==> src/rtl/channel_monitor_arbiter_if.sv <==
// Bus bundle for channel_monitor_arbiter: N ready-valid input channels plus one tagged monitor output.
// The master modport is the arbiter side; slave is the sources/monitor sink side.
interface channel_monitor_arbiter_if #(
    parameter int unsigned NUM_INPUTS = 4,
    parameter int unsigned DATA_WIDTH = 8,
    parameter int unsigned IDX_WIDTH  = 2
);
    localparam int unsigned IN_DATA_WIDTH = NUM_INPUTS * DATA_WIDTH;
    localparam int unsigned OUT_WIDTH     = IDX_WIDTH + DATA_WIDTH;

    logic [NUM_INPUTS-1:0]    in_valid;
    logic [IN_DATA_WIDTH-1:0] in_data;
    logic [NUM_INPUTS-1:0]    in_ready;
    logic                     out_valid;
    logic [OUT_WIDTH-1:0]     out_data;
    logic                     out_ready;
    logic                     busy;

    modport master (
        input  in_valid,
        input  in_data,
        input  out_ready,
        output in_ready,
        output out_valid,
        output out_data,
        output busy
    );

    modport slave (
        output in_valid,
        output in_data,
        output out_ready,
        input  in_ready,
        input  out_valid,
        input  out_data,
        input  busy
    );
endinterface

==> src/rtl/channel_monitor_arbiter.sv <==
// Round-robin merge of N ready-valid channels into one registered, source-tagged monitor channel.
// Optional saturating stall counter enabled by CHANNEL_MONITOR_ARBITER_STALL_COUNT_EN.
module channel_monitor_arbiter #(
    parameter int unsigned NUM_INPUTS = 4,
    parameter int unsigned DATA_WIDTH = 8,
    parameter int unsigned IDX_WIDTH  = 2
) (
    input  logic                          clk,
    input  logic                          rst_n,
    channel_monitor_arbiter_if.master     bus
`ifdef CHANNEL_MONITOR_ARBITER_STALL_COUNT_EN
    ,
    output logic [15:0]                   stall_count
`endif
);
    localparam int unsigned OUT_WIDTH = IDX_WIDTH + DATA_WIDTH;
    localparam int unsigned SUM_WIDTH = IDX_WIDTH + 1;

    // Elaboration-time parameter legality
    generate
        if (NUM_INPUTS < 2 || NUM_INPUTS > 8) begin : g_bad_num_inputs
            $error("channel_monitor_arbiter: NUM_INPUTS must be in 2..8");
        end
        if (IDX_WIDTH != $clog2(NUM_INPUTS)) begin : g_bad_idx_width
            $error("channel_monitor_arbiter: IDX_WIDTH must equal ceil(log2(NUM_INPUTS))");
        end
    endgenerate

    logic                  out_valid_q, out_valid_d;
    logic [OUT_WIDTH-1:0]  out_data_q,  out_data_d;
    logic [IDX_WIDTH-1:0]  rr_ptr_q,    rr_ptr_d;

    logic                  load_en;
    logic                  grant_found;
    logic [IDX_WIDTH-1:0]  grant_idx;
    logic [SUM_WIDTH-1:0]  cand_sum;
    logic [NUM_INPUTS-1:0] grant_onehot;
    logic [DATA_WIDTH-1:0] grant_payload;

    assign load_en = !out_valid_q || bus.out_ready;

    // First valid input at or after rr_ptr, wrapping modulo NUM_INPUTS
    always_comb begin
        grant_found = 1'b0;
        grant_idx   = '0;
        cand_sum    = '0;
        for (int k = 0; k < NUM_INPUTS; k++) begin
            cand_sum = {1'b0, rr_ptr_q} + SUM_WIDTH'(k);
            if (cand_sum >= SUM_WIDTH'(NUM_INPUTS)) begin
                cand_sum = cand_sum - SUM_WIDTH'(NUM_INPUTS);
            end
            if (!grant_found && bus.in_valid[cand_sum[IDX_WIDTH-1:0]]) begin
                grant_found = 1'b1;
                grant_idx   = cand_sum[IDX_WIDTH-1:0];
            end
        end
    end

    always_comb begin
        grant_payload = '0;
        for (int i = 0; i < NUM_INPUTS; i++) begin
            if (grant_idx == IDX_WIDTH'(i)) begin
                grant_payload = bus.in_data[i*DATA_WIDTH +: DATA_WIDTH];
            end
        end
    end

    assign grant_onehot = grant_found ? (NUM_INPUTS'(1) << grant_idx) : '0;

    // Ready only while out of reset and the output stage can take a word
    assign bus.in_ready  = (rst_n && load_en) ? grant_onehot : '0;
    assign bus.out_valid = out_valid_q;
    assign bus.out_data  = out_data_q;
    assign bus.busy      = out_valid_q || (|bus.in_valid);

    // Output stage next state; drain and reload share one edge
    always_comb begin
        out_valid_d = out_valid_q;
        out_data_d  = out_data_q;
        rr_ptr_d    = rr_ptr_q;
        if (load_en) begin
            if (grant_found) begin
                out_valid_d = 1'b1;
                out_data_d  = {grant_idx, grant_payload};
                rr_ptr_d    = (grant_idx == IDX_WIDTH'(NUM_INPUTS - 1))
                            ? '0 : grant_idx + IDX_WIDTH'(1);
            end else begin
                out_valid_d = 1'b0;
            end
        end
    end

    always_ff @(posedge clk or negedge rst_n) begin
        if (!rst_n) begin
            out_valid_q <= 1'b0;
            out_data_q  <= '0;
            rr_ptr_q    <= '0;
        end else begin
            out_valid_q <= out_valid_d;
            out_data_q  <= out_data_d;
            rr_ptr_q    <= rr_ptr_d;
        end
    end

`ifdef CHANNEL_MONITOR_ARBITER_STALL_COUNT_EN
    logic [15:0] stall_count_d;

    // Saturating count of cycles the monitor sink holds off a valid word
    always_comb begin
        stall_count_d = stall_count;
        if (out_valid_q && !bus.out_ready && stall_count != 16'hFFFF) begin
            stall_count_d = stall_count + 16'd1;
        end
    end

    always_ff @(posedge clk or negedge rst_n) begin
        if (!rst_n) begin
            stall_count <= 16'd0;
        end else begin
            stall_count <= stall_count_d;
        end
    end
`endif

endmodule

==> src/flat_wrapper.sv <==
// flat-port wrapper written by rule: the top's interface ports become plain ports
module channel_monitor_arbiter_flat 
#(
    parameter int unsigned NUM_INPUTS = 4,
    parameter int unsigned DATA_WIDTH = 8,
    parameter int unsigned IDX_WIDTH  = 2
)
  (clk, rst_n, bus_in_valid, bus_in_data, bus_out_ready, bus_in_ready, bus_out_valid, bus_out_data, bus_busy);
  channel_monitor_arbiter_if #(.NUM_INPUTS(NUM_INPUTS), .DATA_WIDTH(DATA_WIDTH), .IDX_WIDTH(IDX_WIDTH)) bus_i ();
  input  logic clk;
  input  logic rst_n;
  input wire logic [$bits(bus_i.in_valid)-1:0] bus_in_valid;
  input wire logic [$bits(bus_i.in_data)-1:0] bus_in_data;
  input wire logic [$bits(bus_i.out_ready)-1:0] bus_out_ready;
  output wire logic [$bits(bus_i.in_ready)-1:0] bus_in_ready;
  output wire logic [$bits(bus_i.out_valid)-1:0] bus_out_valid;
  output wire logic [$bits(bus_i.out_data)-1:0] bus_out_data;
  output wire logic [$bits(bus_i.busy)-1:0] bus_busy;
  assign bus_i.in_valid = bus_in_valid;
  assign bus_i.in_data = bus_in_data;
  assign bus_i.out_ready = bus_out_ready;
  assign bus_in_ready = bus_i.in_ready;
  assign bus_out_valid = bus_i.out_valid;
  assign bus_out_data = bus_i.out_data;
  assign bus_busy = bus_i.busy;
  channel_monitor_arbiter #(.NUM_INPUTS(NUM_INPUTS), .DATA_WIDTH(DATA_WIDTH), .IDX_WIDTH(IDX_WIDTH)) u_core (.clk(clk), .rst_n(rst_n), .bus(bus_i));
endmodule
==> config.mk <==
export PLATFORM = asap7
export DESIGN_NAME = channel_monitor_arbiter_flat
export DESIGN_NICKNAME = d
export VERILOG_FILES = /design/src/rtl/channel_monitor_arbiter_if.sv /design/src/rtl/channel_monitor_arbiter.sv /design/src/flat_wrapper.sv
export SDC_FILE = /design/constraint.sdc
export NUM_CORES = 1
export LEC_CHECK = 0
export BUFFER_PORTS_ARGS = -buffer_cell BUFx2_ASAP7_75t_R
export CORE_ASPECT_RATIO = 0.5
export CORE_MARGIN = 0.75
export CORE_UTILIZATION = 54
export CORNER = BC
export DETAILED_ROUTE_END_ITERATION = 16
export GPL_TIMING_DRIVEN = 0
export HOLD_SLACK_MARGIN = 6.0
export PLACE_DENSITY = 0.93
export SYNTH_ARGS = -nofsm -noshare
export SYNTH_HDL_FRONTEND = slang
export SYNTH_SLANG_ARGS = --single-unit
==> constraint.sdc <==
# times in ps, capacitances in fF
create_clock -name clk -period 530 [get_ports clk]
set_clock_uncertainty 20 [all_clocks]
set_input_delay 79.5 -clock clk [delete_from_list [all_inputs] [get_ports clk]]
set_output_delay 79.5 -clock clk [all_outputs]
set_load 0.5 [all_outputs]
==> results.md, run 1 <==
Run status:
- The flow ran to the end, and the final reports show no timing, DRC or antenna violations.

Detailed routing:
- After the first detailed-routing iteration, the DRC count stood at 31.
- The first detailed-routing pass took 4 iterations.
- The remaining design rule violation count is 0.
- Wires add up to 405 um.
- In the final routing, the length of wire on M2 measures 150 um.
- Detailed routing inserted a total of 1701 vias.
- The M4 routed wirelength is 37 um.
- Dividing the detail-routed wire length by the instance count gives 1.61 um.
- The antenna violation net count after detailed routing is 0.
- After detailed routing, the number of vias per cell comes to 6.75.
- In the detailed route, the total length drawn on M3 is 189 um.

Yosys:
- The post-synthesis area per instance is 0.121 sq um.
- The number of standard cells after synthesis is 152.
- Counting distinct cell types in the post-synthesis netlist gives 26.
- Summing the areas of all and, or, nand and nor instances in the mapped netlist gives between 20% and 30% of the synthesized area.
- Of the total synthesized cell area, the portion taken by full adders, half adders and majority gates is 0%.
- Summing the areas of all compound-gate instances in the mapped netlist gives 37.1% of the synthesized area.
- For this run, the number of Yosys warnings is 1.
- The proportion of synthesized chip area in sequential cells is around a quarter.
- By area, the combinational part of the netlist is dominated by compound AO/OA/AOI/OAI gates.
- Summing the areas of all xor and xnor instances in the mapped netlist gives less than 1% of the synthesized area.
- After synthesis the cells add up to between 15 and 20 sq um.
- The number of synthesized register bits is 13.

Pwr:
- The internal power of the cells is ~0.13 mW.
- The total power divided by cell area is 9330 nW/um^2.
- The switching portion of total power is roughly two fifths.
- The worst-case IR drop observed on VDD is between 2 and 3 mV.
- The net switching power figure is approximately 0.09 mW.
- The clock network is responsible for 9.8% of the overall power.
- The portion of total power attributed to sequential cells is 31.2%.
- Combinational logic burns 58.9% of the power.
- The reported leakage power is 12.3 nW.

GRT:
- Across every metal layer, demand over resource in global routing totals 9.28%.
- The first global-routing pass estimated between 600 and 700 um of wire.
- The overall overflow remaining after global route is 0.
- The number of global-route vias before repair is 1640.
- Entering global routing, the biggest net connects 15 pins.

Place:
- The global placement routability congestion is 0.553.
- Port buffering added 54 buffers.
- Detailed placement ended at an HPWL of 331 um.
- Including well taps, the total number of placed cells is 248.

Clocking:
- The longest clock path from root to sink contains 2 buffers.
- Buffers added to address setup during post-CTS repair amount to 0.
- The later-pin clock latency in the skew report is between 30 and 40 ps.
- The clock tree root driver cell is BUFx2.
- The clock sink total is 13.
- The cts-stage hold buffer count is 0.
- TritonCTS built the clock tree.
- Clock-pin slew was measured on the worst setup and hold paths at 17 ps.
- Once the clock tree was built, the resizer swapped 0 gates to a different size.
- The number of buffers inserted during clock tree synthesis is 3.
- CTS built an H-tree with a depth of 1.

Timing:
- The worst path uses between 60% and 70% of the clock period.
- The worst path in the final design needs a cycle of roughly 360 ps, including I/O delays and setup.
- The count of endpoints failing setup in the final report is 0.
- The transition at the pin with the smallest max-transition slack is 48.9 ps.
- The highest attainable clock frequency is around 2.8 GHz.
- Setup repair after global routing left no endpoint under its margin.
- The relative slew slack is a little over four fifths.
- The final-layout setup total negative slack is 0 ps.
- The number of hold violations in the final report came to 0.
- The final-report max-slew violation count is 0.

Worst setup path:
- The internal reg-to-reg setup slack is 285 ps.
- The critical path startpoint is bus_in_valid[1].
- The reg-to-reg endpoint is u_core.bus.out_data[0]$_DFFE_PN0P_.
- In this run the worst path has a maximum fanout of 10.
- The kind of start point of the critical path is an input port.
- Data on the critical path arrives at its endpoint at 259 ps.
- The critical path in this run is classified as input port to output port.
- In this run the critical register-to-register path is launched from u_core.rr_ptr_q[1]$_DFFE_PN0P_.
- The worst setup path is captured at an output port.
- For the worst flop-to-flop path, the logic depth is 8.
- At the worst endpoint, the required time is 431 ps.
- The endpoint of the worst setup timing path is bus_in_ready[1].

Cells and area:
- The post-layout net count is 262.
- The share of final-layout standard cells stronger than drive strength 1 is about half.
- After filler insertion, the fill cell instance count of the layout stands at 207.
- 0 antenna diodes ended up in the layout.
- The relative area change from synthesis to final layout is 30.5%.
- The count of cells in the finished layout, fillers not included, comes to approximately 250.

Die:
- After floorplanning, the core was divided into 15 placement rows.
- The die area is 55.0 sq um.
- The die is between 5 and 6 um tall.
- For this configuration, the core starts out at a cell density of a little under three fifths.
- The floorplan step defined a core boundary enclosing 33.2 sq um.
- The die is 9.76 um wide.
- The boundary pin count is 55.

Run:
- The total of max-cap violations is 0.

Hold path:
- The path category of the worst min-delay check is register to register.
==> stage by stage <==
step / power (mW) / setup slack, ps / instance area [sq um] / hold WS, ps / utilization [%]
finish: 0.225 / 172 / 24.1 / 25.7 / 72.4
CTS: 0.225 / 175 / 24.1 / 25.8 / 72.4
detailed placement: 0.203 / 175 / 23.8 / 25.4 / 71.5
floorplan: 0.169 / 219 / 19.0 / 23.5 / -
global placement: 0.201 / 176 / 23.8 / 25.3 / 71.5
global route: 0.234 / 163 / 24.1 / 27.8 / 72.4
==> cells in the final DEF (no fill, tap or decap) <==
master,synthesis,layout
BUFx2,5,63
INVx1,32,32
AND2x2,17,17
OA211x2,16,16
AOI221x1,13,13
DFFASRHQNx1,13,13
TIEHIx1,1,13
NAND2x1,10,10
AO21x1,7,7
AND4x1,7,7
AND3x1,5,5
OAI21x1,4,4
BUFx3,3,3
AO221x1,3,3
OA21x2,3,3
BUFx6f,2,2
OR3x1,2,2
INVx2,1,1
OR4x2,1,1
OR2x2,1,1
XOR2x2,1,1
AOI22x1,1,1
OR4x1,1,1
AO31x2,1,1
NOR2x1,1,1
AOI21x1,1,1
==> flip-flops by register name (all words and copies together) (netlist names) <==
name	cells
u_core.bus.out_data	10
u_core.bus.out_valid	1
u_core.rr_ptr_q	2
==> power by group through the flow <==
stage	Sequential (mW)	Clock, mW	Combinational (mW)
global route	0.0710	0.0233	0.139
floorplan	0.0691	0	0.100
CTS	0.0700	0.0221	0.132
finish	0.0701	0.0221	0.132
detailed placement	0.0707	0	0.132
global placement	0.0708	0	0.130
==> worst min path at each step <==
stage | startpoint | to | slack (ps) | cells past startpoint
final | u_core.bus.out_data[7]$_DFFE_PN0P_ | u_core.bus.out_data[7]$_DFFE_PN0P_ | 26 | 1
after global routing | u_core.bus.out_data[4]$_DFFE_PN0P_ | u_core.bus.out_data[4]$_DFFE_PN0P_ | 28 | 1
after CTS | u_core.bus.out_data[2]$_DFFE_PN0P_ | u_core.bus.out_data[2]$_DFFE_PN0P_ | 26 | 1
after detailed placement | u_core.bus.out_data[3]$_DFFE_PN0P_ | u_core.bus.out_data[3]$_DFFE_PN0P_ | 25 | 1
after global placement | u_core.bus.out_data[6]$_DFFE_PN0P_ | u_core.bus.out_data[6]$_DFFE_PN0P_ | 25 | 1
after floorplan | u_core.bus.out_data[1]$_DFFE_PN0P_ | u_core.bus.out_data[1]$_DFFE_PN0P_ | 23 | 1
==> synthesized netlist by cell type <==
| master | n | area, sq um |
|---|---|---|
| OR2x2 | 1 | 0.0875 |
| INVx2 | 1 | 0.0583 |
| AOI22x1 | 1 | 0.146 |
| BUFx2 | 5 | 0.365 |
| OR3x1 | 2 | 0.175 |
| DFFASRHQNx1 | 13 | 4.93 |
| AOI21x1 | 1 | 0.117 |
| INVx1 | 32 | 1.40 |
| AO221x1 | 3 | 0.437 |
| OR4x2 | 1 | 0.117 |
| TIEHIx1 | 1 | 0.0437 |
| NOR2x1 | 1 | 0.0875 |
| BUFx6f | 2 | 0.292 |
| OA211x2 | 16 | 1.87 |
| OAI21x1 | 4 | 0.467 |
| AND4x1 | 7 | 0.714 |
| BUFx3 | 3 | 0.262 |
| OR4x1 | 1 | 0.102 |
| XOR2x2 | 1 | 0.160 |
| AND2x2 | 17 | 1.49 |
| AND3x1 | 5 | 0.437 |
| AO31x2 | 1 | 0.233 |
| AOI221x1 | 13 | 2.65 |
| NAND2x1 | 10 | 0.875 |
| OA21x2 | 3 | 0.306 |
| AO21x1 | 7 | 0.612 |
==> routing by layer <==
layer	GRT usage, %	vias to the layer above	part of all wire, %
M2	20.5	878	37
M4	2.19	47	9.1
M7	0	-	0
M6	0	0	0
M3	18.8	114	47
M5	3.60	0	6.7
M1	-	662	-
==> area by class of cell <==
cell class | instances | area, sq um | share of cell area, %
tap | 30 | 0.875 | 3.64
buffer | 10 | 0.919 | 3.82
sequential | 13 | 4.93 | 20.5
tie | 13 | 0.569 | 2.36
inverter | 33 | 1.46 | 6.06
timing repair buffer | 54 | 3.94 | 16.4
clock buffer | 4 | 0.292 | 1.21
multi-input combinational | 95 | 11.1 | 46.1
==> worst max-delay path, cell delays in order <==
cell	delay, ps
BUFx2	16
INVx2	15
AO21x1	19
BUFx3	19
AO221x1	26
BUFx3	19
BUFx6f	20
INVx1	10
AND3x1	17
BUFx2	13
==> kinds of logic after synthesis <==
| family | count (synthesis) |
|---|---|
| AOI/OAI and AO/OA | 49 |
| xor gates and xnor gates | 1 |
| buffers and inverters | 43 |
| DFF | 13 |
| other | 1 |
| and+or+nand+nor | 45 |
Power figures use the tool's default switching activity.
==> run 2, diff against run 1 <==
- ABC_AREA: unset -> 1
- CORE_UTILIZATION: 54 -> 53
- PLACE_DENSITY: 0.93 -> 0.9
- clock period: 530 -> 370 ps (I/O delays scaled with it)
==> results.md, run 2 <==
Run status:
- The flow ran to the end, and the final reports show no timing, DRC or antenna violations.

Worst setup path:
- The largest fanout on the critical path is 10.
- The largest stage delay on the critical path is 45 ps.
- The critical path goes through BUFx3, INVx2, NAND2x1, NAND2x2, INVx1, NAND2x1, NAND2x1, NOR2x1, INVx2, NAND2x1, NAND2x2, BUFx4f, NOR2x1, AND3x1, BUFx2.
- The slowest stage of the critical path is the DFFASRHQNx1 cell.
- By startpoint and endpoint, the worst setup path is classified as register to output port.
- Together, buffers and inverters on the worst path number 6.
- STA classifies the critical path startpoint as a register.
- The critical path endpoint category is an output port.
- The arrival time of the worst setup path is 282 ps.
- The kind of cell with the highest combined delay on the critical path is simple AND/OR/NAND/NOR gates.
- The most common cell type on the critical path is NAND2x1.
- At the worst endpoint, the required time is 295 ps.

GRT:
- The global router's overall resource usage is 8.40%.
- The overall overflow remaining after global route is 0.
- The largest net degree at the start of global routing is 18.
- The number of global-route vias before repair is 1741.
- The global-route wire length before repair is 687 um.

Die:
- The row count is 16.
- The die covers 65.1 sq um.
- For this design the top-level I/O count stands at 55.
- Once the floorplan was initialized, standard cells occupied around 56% of the core.
- The core box area is between 30 and 40 sq um.
- The die outline width is 10.7 um.
- The vertical die dimension is between 6 and 7 um.

Yosys:
- The top cell type's share of synthesized area is 22.0%.
- The post-synthesis cell type with the largest combined area is DFFASRHQNx1.
- The main flop type after synthesis is DFFASRHQNx1.
- The synthesized netlist occupies a cell area of around 22 sq um.
- By area the synthesized netlist is led by DFFASRHQNx1 22%, NAND3x1 12%, AOI21x1 9.9%, NOR2x1 9.8%, NAND2x1 9.4%.
- Of all flip-flops after synthesis, the portion carrying an async set or reset was 100%.
- Sorting the synthesized cells by how often they occur yields 25 x INVx1, 25 x NOR2x1, 24 x NAND2x1.
- The number of synthesized register bits is 13.
- The count of distinct cell types in the synthesized netlist is 26.
- The proportion of synthesized chip area in sequential cells is 22.0%.
- Dividing the synthesized area by the synthesized cell count gives ~0.12 sq um.
- For this run, the number of Yosys warnings is 1.
- Synthesis produced 181 cells.

Cells and area:
- Cells fill 71.9% of the core in the end.
- Fill cells in the final layout number 225.
- In the final layout, the share of cells above drive strength 1 is around 37%.
- With fillers left out, the area of the finished cells amounts to 28.5 sq um.
- The relative area change from synthesis to final layout is 27.5%.
- After the last flow step, the layout net total stands at a little under 300.
- The most common cell after layout, fill and taps aside is BUFx2.
- The top cell types in the final layout, fill and taps aside, are 59 x BUFx2, 25 x INVx1, 25 x NOR2x1, 24 x NAND2x1, 19 x AOI21x1.
- The number of antenna diodes in the final layout is 0.
- The number of flip-flops in the largest register is 10.

Clocking:
- CTS built an H-tree with a depth of 1.
- The clock tree root driver cell is BUFx2.
- The clock sink total is 13.
- The worst-case clock buffer depth is 2.
- TritonCTS created 3 clock buffers.
- The cts-stage hold buffer count is 0.
- Clock-pin slew was measured on the worst setup and hold paths at 18 ps.
- The later-pin clock latency in the skew report is a little over 30 ps.
- TritonCTS built the clock tree.

Timing:
- The number of hold violations in the final report is 0.
- The final hold slack is 8.26 ps.
- Subtracting the final worst setup slack from the clock period gives 358 ps.
- The final-report max-slew violation count is 0.
- Summed over all failing endpoints, the final setup total negative slack is 0 ps.
- The relative slew slack is about four fifths.
- For the pin with the worst max-slew slack, the measured transition is 69.5 ps.
- For this run, the top clock speed supported by timing is 2.80 GHz.
- Setup violations remaining at the end of the flow were counted as 0.
- The post-route clock period utilization is 96.7%.
- Setup repair after global routing left no endpoint under its margin.

Detailed routing:
- Once detail routing completed, the nets flagged for antenna violations numbered 0.
- After detailed routing, the number of vias per cell comes to between 5 and 6.
- For this run, the detailed router's first-pass iteration total came to 3.
- The routed design has 429 um of wire.
- The final route contains 1709 vias.
- Dividing the detail-routed wire length by the instance count gives 1.49 um.
- The DRC violation total after the first TritonRoute iteration is 35.
- For this run, design rule violations remaining after detail routing come to 0.

Place:
- The count of input and output buffers is between 50 and 60.
- The congestion estimate from routability-driven global placement came to 0.581.
- The instance area after placement is between 20 and 30 sq um.
- The wire-length estimate of the detail-placed layout is between 300 and 400 um.

Run:
- Max-cap violations in this run came to 0.

Hold path:
- The path category of the worst min-delay check is input port to async pin.
-- run 2: changes by cell type in the layout (fill, tap and decap cells not counted), moves of 7 or more --
cell      previous run  this run
AOI221x1            13         0
NOR2x2               0         7
NAND3x1              0        17
AOI21x1              1        19
AND2x2              17         1
NOR2x1               1        25
INVx1               32        25
OA211x2             16         0
NAND2x1             10        24
-- run 2: area by class of cell --
class / instances / area (sq um) / area share, %
Sequential cell: 13 / 4.93 / 17.3
Tap cell: 32 / 0.933 / 3.27
Buffer: 9 / 1.50 / 5.26
Tie cell: 13 / 0.569 / 1.99
Clock buffer: 4 / 0.292 / 1.02
Inverter: 29 / 1.33 / 4.65
Multi-Input combinational cell: 129 / 14.6 / 51.2
Timing Repair Buffer: 59 / 4.37 / 15.3
-- run 2: routing by layer --
metal	routed length, um	track usage [%]	up-vias
M7	0	0	-
M6	0	0	0
M1	-	-	703
M2	148	16.3	883
M4	32	2.77	39
M5	29	3.25	0
M3	218	18.5	84
-- run 2: cells by family after synthesis --
logic type	count (synthesis)	synth area share [%]
AO/OA/AOI/OAI	31	15.6
XOR/XNOR	2	1.56
buffers and inverters	38	12.5
flip-flops	13	22.0
other	1	0.195
AND/OR/NAND/NOR	96	48.1
-- run 2: worst paths after layout --
kind	startpoint	end	slack [ps]	cells after the start
min in group clk	bus_in_data[12]	u_core.bus.out_data[4]$_DFFE_PN0P_	18	3
setup reg to reg	u_core.rr_ptr_q[0]$_DFFE_PN0P_	u_core.bus.out_data[1]$_DFFE_PN0P_	85	13
setup / recovery	u_core.rr_ptr_q[0]$_DFFE_PN0P_	bus_in_ready[3]	12	15
max in group asynchronous	rst_n	u_core.bus.out_data[4]$_DFFE_PN0P_	310	1
hold reg to reg	u_core.bus.out_data[4]$_DFFE_PN0P_	u_core.bus.out_data[4]$_DFFE_PN0P_	28	3
hold / removal	rst_n	u_core.bus.out_data[7]$_DFFE_PN0P_	8	1
-- run 2: what timing repair did --
action                                  in CTS  in global routing
endpoints found under the setup margin       1                  1
pin swaps                                    0                  4
gates resized for setup                      0                  1
setup buffers                                2                  3
-- run 2: metrics by stage --
| stage | worst slack (ps) | instances |
|---|---|---|
| floorplan | 61.0 | 193 |
| global placement | 37.0 | 279 |
| detailed placement | 33.2 | 279 |
| CTS | 8.92 | 285 |
| global route | 0.820 | 288 |
| finish | 12.3 | 288 |
-- run 2: worst reg2reg max path, delay by kind of cell, from the launching register on --
family / cells / stage delay (ps)
and+or+nand+nor: 5 / 79
buffers and inverters: 4 / 73
AOI/OAI and AO/OA: 4 / 55
DFF: 1 / 45
Power of run 2 is not shown: default switching activity piles up to over one toggle a cycle in this logic, so the estimate is an artifact.
==> run 3, diff against run 2 <==
--- a/config.mk
+++ b/config.mk
@@ -17,2 +17,3 @@
 export PLACE_DENSITY = 0.9
+export SLEW_MARGIN = 20
 export SYNTH_ARGS = -nofsm -noshare
--- a/constraint.sdc
+++ b/constraint.sdc
@@ -5,2 +5,2 @@
 set_output_delay 55.5 -clock clk [all_outputs]
-set_load 0.5 [all_outputs]
+set_load 5 [all_outputs]
==> results.md, run 3 (synthesis results as in run 2) <==
GRT:
- The largest net degree at the start of global routing is 18.
- The first global-routing pass estimated 687 um of wire.
- The number of global-route vias before repair is 1741.
- Across every metal layer, demand over resource in global routing totals under 10%.
- The total overflow left after global routing is 0.

Die:
- The starting density of the core is 56.4%.
- The vertical die dimension is 6.10 um.
- The die outline width is 10.7 um.
- 55 I/O pins were placed.
- The core box area is 39.7 sq um.
- Row generation in the floorplan step produced 16 rows.
- The die covers 65.1 sq um.

Cells and area:
- The library cells used most frequently in the layout, excluding fill and tap cells, are 59 x BUFx2, 25 x INVx1, 24 x NAND2x1, 24 x NOR2x1, 19 x AOI21x1.
- The filler cell count in the final layout is 224.
- The net count of the finished layout is 297.
- The area growth from synthesis to layout is 28.1%.
- 0 antenna diodes ended up in the layout.
- The number of flip-flops in the largest register is 10.
- Once layout is complete, the utilization of the core stands at 72.3%.
- Cells with a size suffix above 1 make up approximately 38% of the layout.
- Leaving out fill and tap cells, the most frequent cell in the layout is BUFx2.
- The area used by sequential logic in the layout is 4.93 sq um.
- The area of the multi-input gates is 14.7 sq um.
- The filler-free cell count of the finished design is a little under 300.

Clocking:
- The clock reaches the later pin of the worst-skew pair after between 30 and 40 ps.
- Clock tree synthesis selected as its root buffer the cell BUFx2.
- TritonCTS built the clock tree.
- Clock tree synthesis inserted a total of 3 buffers.
- After clock tree synthesis, the clock-pin slew on the worst setup and hold paths is 18 ps.
- The deepest level of the CTS H-tree is 1.
- The longest clock path from root to sink contains 2 buffers.
- The clock sink total is 13.

Worst setup path:
- The cell family contributing the most delay on the critical path is simple AND/OR/NAND/NOR gates.
- The data required time of the critical path is 295 ps.
- Data on the critical path arrives at its endpoint at 286 ps.
- Traced cell by cell, the critical path runs through BUFx3, INVx2, NAND2x1, NAND2x2, INVx1, NAND2x1, NOR2x1, INVx1, AND2x2, BUFx2, AND4x1, BUFx2.
- The critical path endpoint category is an output port.
- The kind of start point of the critical path is a register.
- On the critical path, the stage with the largest delay is an instance of DFFASRHQNx1.
- The path type of the worst setup path is register to output port.
- Of all nets on the critical path, the largest fanout is 10.
- The largest stage delay on the critical path is 45 ps.
- The buffer and inverter count on the worst path is 6.

Timing:
- The final-report max-slew violation count is 0.
- The worst path uses 97.6% of the clock period.
- The count of endpoints failing setup in the final report is 0.
- The shortest period the worst path allows is 361 ps.
- The highest attainable clock frequency is between 2 and 3 GHz.
- The number of hold violations in the final report came to 0.
- The transition at the pin with the smallest max-transition slack is a little under 70 ps.
- The relative slew slack is 78.3%.
- After layout, the worst setup slack is ~9 ps.

Detailed routing:
- For this block, the routed nets add up to around 430 um of wire.
- The DRC violation total after the first TritonRoute iteration is 44.
- In the detailed route, the total length drawn on M3 is 219 um.
- The antenna violation net count after detailed routing is 0.
- The number of iterations in the first detailed-routing pass is 3.
- The number of vias per cell is 5.91.
- The remaining design rule violation count is 0.
- The detailed router put a total of 152 um of wire on M2.
- After detailed routing, the average wire length per cell comes to 1.50 um.
- For this block, the via count after detailed routing is 1709.
- The M4 routed wirelength is about 30 um.

Place:
- The placed wire-length estimate after detailed placement is between 300 and 400 um.
- The number of instances in the placed design is 279.
- The count of input and output buffers is between 50 and 60.
- The post-placement setup slack is ~26 ps.
- The congestion estimate from routability-driven global placement came to 0.581.

Run status:
- The run finished with clean final reports.

Run:
- The total of max-cap violations is 0.

Hold path:
- In this run the worst hold path is classified as input port to async pin.
[run 3: worst reg2reg max path, delay by kind of cell, from the launching register on]
kind | cells | stage delay (ps)
DFF | 1 | 45
buffers and inverters | 4 | 72
and+or+nand+nor | 5 | 79
AOI/OAI and AO/OA | 4 | 55
[run 3: layout make-up]
| cell class | instances | area share, % |
|---|---|---|
| Timing Repair Buffer | 60 | 15.6 |
| Inverter | 29 | 4.63 |
| Multi-Input combinational cell | 129 | 51.1 |
| Tie cell | 13 | 1.98 |
| Buffer | 9 | 5.24 |
| Tap cell | 32 | 3.25 |
| Clock buffer | 4 | 1.02 |
| Sequential cell | 13 | 17.2 |
[run 3: metal layers]
layer | up-vias | track usage [%] | part of all wire [%]
M7 | - | 0 | 0
M4 | 39 | 2.77 | 6.9
M5 | 0 | 3.25 | 6.7
M1 | 703 | - | -
M3 | 80 | 18.5 | 51
M2 | 887 | 16.3 | 35
M6 | 0 | 0 | 0
[run 3: per-stage QoR]
stage,hold WS (ps),area [sq um],setup TNS [ps]
floorplan,18.6,22.9,0
global placement,27.3,27.8,0
detailed placement,28.0,27.8,0
CTS,9.05,28.2,0
global route,7.11,28.7,-1.15
finish,7.99,28.7,0
[run 3: worst paths after layout]
| check | cells past startpoint | endpoint | slack [ps] | startpoint |
|---|---|---|---|---|
| min in group clk | 3 | u_core.bus.out_data[4]$_DFFE_PN0P_ | 17 | bus_in_data[12] |
| max in group asynchronous | 1 | u_core.bus.out_data[4]$_DFFE_PN0P_ | 310 | rst_n |
| max | 12 | bus_in_ready[0] | 9 | u_core.rr_ptr_q[0]$_DFFE_PN0P_ |
| max reg2reg | 13 | u_core.bus.out_data[1]$_DFFE_PN0P_ | 85 | u_core.rr_ptr_q[0]$_DFFE_PN0P_ |
| min | 1 | u_core.bus.out_data[9]$_DFFE_PN0P_ | 8 | rst_n |
| min reg2reg | 3 | u_core.bus.out_data[4]$_DFFE_PN0P_ | 28 | u_core.bus.out_data[4]$_DFFE_PN0P_ |
[run 3: timing repair]
item,in CTS,in global routing
pin swaps,0,6
gates resized for setup,0,2
setup buffers,2,4
endpoints found under the setup margin,1,2
hold buffers,0,0
Power of run 3 is left out for the same reason.
